$ cat src/rtl/clock_divider_pkg.sv
// Shared types for the programmable clock divider: FSM states and divisor width.
package clock_divider_pkg;
  localparam int CNT_W_DEF = 8;

  typedef enum logic [1:0] {
    IDLE = 2'd0,
    RUN  = 2'd1,
    PEND = 2'd2
  } state_t;

  typedef logic [CNT_W_DEF-1:0] div_t;
endpackage

$ cat src/rtl/clock_divider_core.sv
// Loadable half-period down-counter driving a registered toggle flop and rise pulse.
module clock_divider_core
  import clock_divider_pkg::*;
#(
  parameter int CNT_W = CNT_W_DEF
) (
  input  logic             clk_in,
  input  logic             rst_n,
  input  logic             load,
  input  logic [CNT_W-1:0] load_val,
  input  logic             run,
  output logic             clk_out,
  output logic             terminal,
  output logic             rise
);

  logic [CNT_W-1:0] cnt;
  logic [CNT_W-1:0] reload;
  logic             clk_q;
  logic             rise_q;

  assign terminal = (cnt == '0);
  assign clk_out  = clk_q;
  assign rise     = rise_q;

  // A load always restarts a low phase, so a period boundary can never leave a runt pulse.
  always_ff @(posedge clk_in or negedge rst_n) begin
    if (!rst_n) begin
      cnt    <= '0;
      reload <= '0;
      clk_q  <= 1'b0;
      rise_q <= 1'b0;
    end else if (load) begin
      cnt    <= load_val;
      reload <= load_val;
      clk_q  <= 1'b0;
      rise_q <= 1'b0;
    end else if (run) begin
      if (terminal) begin
        cnt    <= reload;
        clk_q  <= ~clk_q;
        rise_q <= ~clk_q;
      end else begin
        cnt    <= cnt - 1'b1;
        rise_q <= 1'b0;
      end
    end else begin
      rise_q <= 1'b0;
    end
  end

endmodule

$ cat src/rtl/clock_divider_ctrl.sv
// Command handshake, FSM and pending-command registers around the divider core.
module clock_divider_ctrl
  import clock_divider_pkg::*;
#(
  parameter int CNT_W       = CNT_W_DEF,
  parameter int DEFAULT_DIV = 2
) (
  input  logic             clk_in,
  input  logic             rst_n,
  input  logic             cfg_valid,
  output logic             cfg_ready,
  input  logic             cfg_en,
  input  logic [CNT_W-1:0] cfg_div,
  output logic             clk_out,
  output logic             tick,
  output logic             busy,
  output logic [CNT_W-1:0] active_div
);

  state_t           state, state_nx;
  logic             accept;
  logic             load;
  logic [CNT_W-1:0] load_val;
  logic             act_load;
  logic             cap_pend;
  logic             pend_en;
  logic [CNT_W-1:0] pend_div;
  logic             terminal;

  assign cfg_ready = (state != PEND);
  assign busy      = (state != IDLE);
  assign accept    = cfg_valid && cfg_ready;

  always_ff @(posedge clk_in or negedge rst_n) begin
    if (!rst_n) begin
      state <= IDLE;
    end else begin
      state <= state_nx;
    end
  end

  // Changes from RUN are parked in PEND until the current period finishes high.
  always_comb begin
    state_nx = state;
    load     = 1'b0;
    load_val = '0;
    act_load = 1'b0;
    cap_pend = 1'b0;
    case (state)
      IDLE: begin
        if (accept && cfg_en) begin
          load     = 1'b1;
          load_val = cfg_div;
          act_load = 1'b1;
          state_nx = RUN;
        end
      end
      RUN: begin
        if (accept) begin
          cap_pend = 1'b1;
          state_nx = PEND;
        end
      end
      PEND: begin
        if (terminal && clk_out) begin
          load = 1'b1;
          if (pend_en) begin
            load_val = pend_div;
            act_load = 1'b1;
            state_nx = RUN;
          end else begin
            state_nx = IDLE;
          end
        end
      end
      default: state_nx = IDLE;
    endcase
  end

  always_ff @(posedge clk_in or negedge rst_n) begin
    if (!rst_n) begin
      active_div <= CNT_W'(DEFAULT_DIV);
      pend_en    <= 1'b0;
      pend_div   <= '0;
    end else begin
      if (act_load) begin
        active_div <= load_val;
      end
      if (cap_pend) begin
        pend_en  <= cfg_en;
        pend_div <= cfg_div;
      end
    end
  end

  clock_divider_core #(
    .CNT_W(CNT_W)
  ) u_core (
    .clk_in   (clk_in),
    .rst_n    (rst_n),
    .load     (load),
    .load_val (load_val),
    .run      (state != IDLE),
    .clk_out  (clk_out),
    .terminal (terminal),
    .rise     (tick)
  );

endmodule
$ cat config.mk
export PLATFORM = asap7
export DESIGN_NAME = clock_divider_ctrl
export DESIGN_NICKNAME = d
export VERILOG_FILES = /design/src/rtl/clock_divider_pkg.sv /design/src/rtl/clock_divider_core.sv /design/src/rtl/clock_divider_ctrl.sv
export SDC_FILE = /design/constraint.sdc
export NUM_CORES = 1
export LEC_CHECK = 0
export BUFFER_PORTS_ARGS = -buffer_cell BUFx2_ASAP7_75t_R
export CAP_MARGIN = 15
export CORE_ASPECT_RATIO = 1.25
export CORE_MARGIN = 2.5
export CORE_UTILIZATION = 55
export CORNER = TC
export CTS_CLUSTER_DIAMETER = 5
export DETAILED_ROUTE_END_ITERATION = 12
export PLACE_DENSITY = 0.8
export SLEW_MARGIN = 25
export SYNTH_ARGS = -nofsm -noshare
export SYNTH_HDL_FRONTEND = slang
export SYNTH_SLANG_ARGS = --single-unit
$ cat constraint.sdc
# times in ps, capacitances in fF
create_clock -name clk_in -period 580 [get_ports clk_in]
set_clock_uncertainty 15 [all_clocks]
set_input_delay 87 -clock clk_in [delete_from_list [all_inputs] [get_ports clk_in]]
set_output_delay 87 -clock clk_in [all_outputs]
set_load 1 [all_outputs]
==> flow_summary.ini, run 1 <==
[run_status]
status = finished, final reports clean

[critical_path]
critical_path_class = reg2out
cp.arrival_ps = 233
critical_path.top_delay_family = flip-flops
cp_data_required_time_ps = 478
slowest_delay_ps = 91
rr_worst_depth = 3
slowest_stage = DFFASRHQNx1
path_buf_inv = 3
path_max_fanout = 7
cp-end-kind = output port
startpoint_type = register
cp_num_cells = 4
crit_chain = INVx1, AND2x2, INVx1, BUFx2
crit_top_cell = INVx1

[logic_synthesis]
synth.avg_cell_area_sq_um = 0.150
ys_types = 29
synth_seq_area_share = 0.476
synth_area_sq_um = 29.5
ys_ff_latch = 37
ys_warn_count = 1
synth_cells = 196

[timing]
hold_viol = 0
setup_viol = 0
period_needed_ps = 335
min_period_over_period = 0.577
slew_headroom = 0.481
layout_setup_ws_ps = 245
worst_pin_slew_ps = 166
rsz0062_at_grt = false
fin_tns_setup_ps = 0
maxSlewViolCount = 0
fmax_ghz = 2.99

[cts]
clk_latency_ps = 52
cts_max_path_buffers = 2
tritoncts = done
post_cts_resized = 0
htree_levels = 2
cts.clk_slew.worst_paths_ps = 33
clockRootBuffer = BUFx2
numCtsBuffers = 5
cts_sinks = 37
hold_buffers = 0
postCtsSetupBuffers = 0

[routing]
drt-m2-wl_um = 188
drcViolationCount = 0
first_pass_iters = 2
wl_per_cell_um = 1.79
drt_wl_total_um = 557
dr_total_vias = 2012
wl_m3_um = 263
viasPerCell = 6.47
ant_nets = 0
first_iter_violations = 39
routed-wl-m4_um = 86

[finish]
multi_input_area_sq_um = 12.9
drive_above_1_share = 0.237
fin_nets = 264
stdcell_area_sq_um = 34.0
fill_cells = 264
syn2layout_area_growth_pct = 15.6
stdcell_count = 311
diodes = 0
seq_area_sq_um = 14.0

[power]
finalPower_uw = 347
vdd_drop_max_mv = 1.84
p_leak_nw = 19.5
p_per_area_nw_per_um2 = 10200

[floorplanning]
die-width_um = 11.5
start_util = 0.580
coreArea_sq_um = 50.7
die_h_um = 13.2
dieArea_sq_um = 152
io_pins = 24
row_count = 29

[placed_design]
dpl.hpwl_um = 425
io_buffers = 23
place_inst = 303
gp_congestion = 0.499
place_ws_ps = 240
place_area_sq_um = 33.5

[global_route]
grt_start_max_net_pins = 38
grt_pass1_wl_um = 894
grtUsageTotal = 0.0448
grt_pass1_vias = 1788
overflow = 0

[job]
drv_cap = 0

[min_path]
hold_path.class = in2async
stage by stage:
stage,hold slack (ps),utilization
2_1_floorplan,45.3,-
6_report,41.1,0.671
5_1_grt,40.5,0.671
3_3_place_gp,54.6,0.659
3_5_place_dp,54.6,0.659
4_1_cts,42.4,0.671
power breakdown:
group | total (mW) | internal, mW | leakage (nW) | switching, mW
logic | 0.155 | 0.0768 | 12.6 | 0.0783
clock network | 0.0369 | 0.0138 | 0.546 | 0.0231
registers | 0.155 | 0.124 | 6.34 | 0.0315
total | 0.347 | 0.214 | 19.5 | 0.133
worst paths after layout:
kind	startpoint	to	slack, ps
worst max-delay path	state[1]$_DFFE_PN0P_	cfg_ready	245
worst min-delay path	rst_n	u_core.reload[5]$_DFFE_PN0P_	41
worst max register to register	state[0]$_DFFE_PN0P_	u_core.cnt[6]$_DFFE_PN0P_	247
worst min register to register	u_core.clk_out$_DFFE_PN0P_	u_core.rise$_DFF_PN0_	53
max in group asynchronous	rst_n	active_div[1]$_DFFE_PN1P_	426
min in group clk_in	cfg_en	pend_en$_DFFE_PN0P_	42
logic make-up (layout without fill, tap and decap cells):
group           Yosys count  in the layout  share of synthesized area
other cells               1             37                    0.00149
flops                    37             37                      0.476
simple gates             49             49                      0.173
xor+xnor                  1              1                    0.00545
buf+inv                  46             67                     0.0856
compound gates           62             62                      0.258
final cells by class:
class                           count  area share
Tap cell                           58      0.0497
Timing Repair Buffer               23      0.0493
Clock buffer                        8      0.0171
Tie cell                           37      0.0475
Sequential cell                    37       0.412
Multi-Input combinational cell    112       0.378
Inverter                           36      0.0467
placed cells by master (no fill, tap or decap), drive strengths merged:
cell type	n
NOR2	1
AO221	1
AND4	4
NAND3	4
AO32	8
DFFASRHQN	37
INV	36
OA21	1
OR2	3
AOI211	9
OR5	2
AND5	4
AO22	1
AND2	12
AO21	31
BUF	31
OR4	2
XOR2	1
AOI21	4
OA31	7
NAND2	10
OR3	3
AND3	4
TIEHI	37
state kept, by name (all words and copies together), names as in the netlist:
signal          cells
u_core.cnt          8
u_core.clk_out      1
u_core.reload       8
u_core.rise         1
pend_div            8
pend_en             1
state               2
active_div          8
per-layer routing:
layer,vias to the layer above,global-route usage,part of all wire
M3,147,0.0860,0.47
M5,0,0.0146,0.034
M1,753,-,-
M6,0,0,0
M4,16,0.0249,0.15
M7,-,0,0
M2,1096,0.0932,0.34
Yosys cell counts:
| cell type | instances | share of area |
|---|---|---|
| DFFASRHQNx1 | 37 | 0.48 |
| INVx1 | 35 | 0.052 |
| AO21x1 | 31 | 0.092 |
| AND2x2 | 12 | 0.036 |
| NAND2x1 | 10 | 0.030 |
| AOI211x1 | 9 | 0.053 |
| AO32x1 | 8 | 0.032 |
| OA31x2 | 7 | 0.052 |
| AND3x1 | 4 | 0.012 |
| AOI21x1 | 4 | 0.016 |
| BUFx2 | 4 | 0.0099 |
| BUFx3 | 4 | 0.012 |
| NAND3x1 | 4 | 0.022 |
| AND4x1 | 3 | 0.010 |
| AND5x1 | 3 | 0.012 |
| OR2x2 | 3 | 0.0089 |
| OR3x1 | 3 | 0.0089 |
| BUFx6f | 2 | 0.0099 |
| OR4x1 | 2 | 0.0069 |
| OR5x1 | 2 | 0.0079 |
| AND4x2 | 1 | 0.0040 |
| AND5x2 | 1 | 0.0099 |
| AO221x2 | 1 | 0.0054 |
| AO22x1 | 1 | 0.0045 |
| INVx2 | 1 | 0.0020 |
| NOR2x2 | 1 | 0.0050 |
| OA21x2 | 1 | 0.0035 |
| TIEHIx1 | 1 | 0.0015 |
| XOR2x2 | 1 | 0.0054 |
Power figures use the tool's default switching activity.
==> run 2, diff against run 1 <==
Settings changed: CORE_UTILIZATION 55 to 53.
Clock period 580 ps to 300 ps, I/O delays scaled along.
==> flow_summary.ini, run 2 (synthesis results as in run 1) <==
[routing]
routed-wl-m4_um = 79
drcViolationCount = 0
drt-m2-wl_um = 181
first_pass_iters = 2
drt_wl_total_um = 576
wl_m3_um = 288
dr_total_vias = 2093
viasPerCell = 6.34
ant_nets = 0
first_iter_violations = 22
wl_per_cell_um = 1.75

[finish]
final_cell_mix = DFFASRHQNx1, TIEHIx1, INVx1
diodes = 0
stdcell_count = 330
fill_cells = 262
syn2layout_area_growth_pct = 22.0
utilization = 0.673
stdcell_area_sq_um = 35.9
drive_above_1_share = 0.285
fin_nets = 281

[critical_path]
cp_num_cells = 4
slowest_delay_ps = 78
slowest_stage = DFFASRHQNx1
cp.arrival_ps = 301
cp_data_required_time_ps = 321
crit_start = state[1]$_DFFE_PN0P_
reg2reg_from = state[1]$_DFFE_PN0P_
rrSetupSlack_ps = 19
critical_path_class = reg2reg
crit_end = u_core.cnt[2]$_DFFE_PN0P_
rr_worst_depth = 4
crit_chain = INVx1, AND4x1, AO32x1, OA31x2
startpoint_type = register
r2r_end = u_core.cnt[2]$_DFFE_PN0P_
path_max_fanout = 9
path_buf_inv = 1
cp-end-kind = register
critical_path.top_delay_family = flip-flops

[placed_design]
gp_congestion = 0.523
io_buffers = 23
dpl.hpwl_um = 449
place_inst = 318
place_area_sq_um = 34.7

[timing]
period_needed_ps = 281
slew_headroom = 0.642
maxSlewViolCount = 0
fmax_ghz = 3.56
fin_tns_setup_ps = 0
hold_viol = 0
rsz0062_at_grt = false
worst_pin_slew_ps = 115
min_period_over_period = 0.935
setup_viol = 0

[cts]
hold_buffers = 3
cts_max_path_buffers = 2
post_cts_resized = 0
cts_sinks = 37
htree_levels = 2
clockRootBuffer = BUFx2
clk_latency_ps = 53
numCtsBuffers = 5
cts.clk_slew.worst_paths_ps = 33
tritoncts = done
postCtsSetupBuffers = 0

[floorplanning]
start_util = 0.552
dieArea_sq_um = 156
die_h_um = 13.3
io_pins = 24
row_count = 30
die-width_um = 11.7
coreArea_sq_um = 53.4

[power]
p_leak_nw = 22.0
p_per_area_nw_per_um2 = 20500
vdd_drop_max_mv = 4.01
finalPower_uw = 735

[min_path]
hold_path.class = in2reg

[run_status]
status = finished, final reports clean

[global_route]
grt_pass1_wl_um = 963
grtUsageTotal = 0.0468
grt_pass1_vias = 1934
overflow = 0
grt_start_max_net_pins = 22

[job]
drv_cap = 0
[run 2: cell types whose count changed in the layout (fill, tap and decap cells not counted), sizes merged]
cell / before / now
BUF: 31 / 48
[run 2: cell type report]
| type | instances | area (sq um) | area share |
|---|---|---|---|
| clock buffers | 8 | 0.919 | 0.0256 |
| inverters | 36 | 1.59 | 0.0442 |
| flip-flops and latches | 37 | 14.0 | 0.390 |
| well taps | 60 | 1.75 | 0.0487 |
| repair buffers | 40 | 3.16 | 0.0881 |
| tie cells | 37 | 1.62 | 0.0450 |
| multi-input cells | 112 | 12.9 | 0.358 |
[run 2: metal layers]
layer / part of all wire / vias to the layer above / track usage
M7: 0 / - / 0
M6: 0 / 0 / 0
M5: 0.049 / 0 / 0.0182
M4: 0.14 / 22 / 0.0193
M3: 0.50 / 150 / 0.0946
M2: 0.31 / 1134 / 0.0956
M1: - / 787 / -
[run 2: worst min path at each step]
stage / from / to / slack (ps) / depth (start not counted)
final: cfg_div[4] / pend_div[4]$_DFFE_PN0P_ / 9 / 3
after global routing: cfg_div[2] / pend_div[2]$_DFFE_PN0P_ / 6 / 3
after CTS: cfg_en / pend_en$_DFFE_PN0P_ / 0.9 / 2
after detailed placement: rst_n / u_core.reload[5]$_DFFE_PN0P_ / 47 / 1
after global placement: rst_n / u_core.reload[6]$_DFFE_PN0P_ / 47 / 1
after floorplan: rst_n / active_div[1]$_DFFE_PN1P_ / 3 / 0
[run 2: stage by stage]
stage               hold WS (ps)  setup WS, ps
global route                5.95          12.0
detailed placement          47.0          28.7
finish                      9.47          19.5
global placement            47.2          29.3
floorplan                   3.33          15.5
CTS                        0.856          22.3
[run 2: tightest hold or removal path, cell delays in order]
cell    delay [ps]
BUFx2           15
AND2x2          19
AO21x1          17
[run 2: power breakdown]
| group | switching, mW | leakage (nW) | internal [mW] |
|---|---|---|---|
| sequential | 0.0323 | 6.34 | 0.239 |
| combinational | 0.188 | 14.6 | 0.175 |
| clock | 0.0467 | 1.13 | 0.0531 |
==> run 3, diff against run 2 <==
Settings changed: PLACE_DENSITY 0.8 to 0.77.
==> flow_summary.ini, run 3 (synthesis results as in run 1) <==
[run_status]
status = finished, final reports clean

[routing]
drcViolationCount = 0
wl_per_cell_um = 1.63
first_iter_violations = 45
drt_wl_total_um = 531
routed-wl-m4_um = 74
ant_nets = 0
wl_m3_um = 259
first_pass_iters = 3
viasPerCell = 6.18
dr_total_vias = 2007
drt-m2-wl_um = 172

[critical_path]
startpoint_type = register
crit_start = state[1]$_DFFE_PN0P_
cp_data_required_time_ps = 319
rrSetupSlack_ps = 12
path_max_fanout = 9
critical_path_class = reg2reg
reg2reg_from = state[1]$_DFFE_PN0P_
cp.arrival_ps = 307
cp-end-kind = register

[finish]
drive_above_1_share = 0.272
diodes = 0
multi_input_area_sq_um = 12.9
seq_area_sq_um = 14.0
final_cell_mix = DFFASRHQNx1, TIEHIx1, INVx1
syn2layout_area_growth_pct = 20.0
fill_cells = 275
utilization = 0.663
fin_nets = 278

[floorplanning]
io_pins = 24
row_count = 30
dieArea_sq_um = 156
die_h_um = 13.3
die-width_um = 11.7
start_util = 0.552
coreArea_sq_um = 53.4

[timing]
min_period_over_period = 0.959
slew_headroom = 0.504
period_needed_ps = 288
fmax_ghz = 3.48
maxSlewViolCount = 0
hold_viol = 0
setup_viol = 0
worst_pin_slew_ps = 159
layout_setup_ws_ps = 12.3
rsz0062_at_grt = false
fin_tns_setup_ps = 0

[cts]
clockRootBuffer = BUFx2
clk_latency_ps = 51
post_cts_resized = 0
cts.clk_slew.worst_paths_ps = 28
cts_max_path_buffers = 2
numCtsBuffers = 5
cts_sinks = 37
htree_levels = 2
tritoncts = done

[placed_design]
gp_congestion = 0.512
place_ws_ps = 19.7
io_buffers = 23
dpl.hpwl_um = 441

[power]
p_per_area_nw_per_um2 = 19800
p_leak_nw = 21.5
vdd_drop_max_mv = 3.38
finalPower_uw = 701

[global_route]
grt_pass1_wl_um = 871
overflow = 0
grt_start_max_net_pins = 38
grt_pass1_vias = 1866
grtUsageTotal = 0.0426

[min_path]
hold_path.class = in2reg
min_from = cfg_en

[job]
drv_cap = 0
run 3: changes by cell type in the layout (fill, tap and decap cells not counted), sizes merged:
| cell | previous run | this run |
|---|---|---|
| BUF | 48 | 43 |
run 3: layer usage:
metal,up-vias,part of all wire,track usage
M1,779,-,-
M2,1082,0.32,0.0838
M3,121,0.49,0.0853
M4,25,0.14,0.0203
M5,0,0.047,0.0182
M6,0,0,0
M7,-,0,0
run 3: worst max-delay path, cell delays in order (launching register included):
cell and delay, ps:
DFFASRHQNx1 88, INVx1 32, AND4x1 59, AO32x1 41
OA31x2 35
run 3: final cells by class:
cell class                      count  share of cell area
Sequential cell                    37               0.397
Multi-Input combinational cell    112               0.364
Tie cell                           37              0.0458
Inverter                           36              0.0449
Tap cell                           60              0.0495
Clock buffer                        6              0.0161
Timing Repair Buffer               37              0.0833
run 3: timing repair:
action | CTS | global route
endpoints found under the hold margin | 0 | 1
hold buffers | 0 | 1
setup buffers | 0 | 0
run 3: final timing paths:
check                                               end  cells past startpoint
max                           u_core.cnt[5]$_DFFE_PN0P_                      4
max in group asynchronous     active_div[1]$_DFFE_PN1P_                      2
min                                 pend_en$_DFFE_PN0P_                      2
min in group asynchronous  u_core.reload[5]$_DFFE_PN0P_                      2
max reg2reg                   u_core.cnt[5]$_DFFE_PN0P_                      4
min reg2reg                   active_div[6]$_DFFE_PN0P_                      2
run 3: per-stage QoR:
stage	hold slack, ps	std cells	instance area (sq um)
6_report	3.21	325	35.4
5_1_grt	1.09	325	35.4
4_1_cts	2.14	324	35.3
3_5_place_dp	54.9	318	34.7
3_3_place_gp	54.9	318	34.7
2_1_floorplan	3.33	232	31.0
run 3: power breakdown:
| group | switching (mW) | leakage, nW | internal (mW) |
|---|---|---|---|
| combinational | 0.184 | 14.5 | 0.173 |
| clock | 0.0414 | 0.648 | 0.0310 |
| sequential | 0.0315 | 6.34 | 0.239 |
| total | 0.257 | 21.5 | 0.444 |
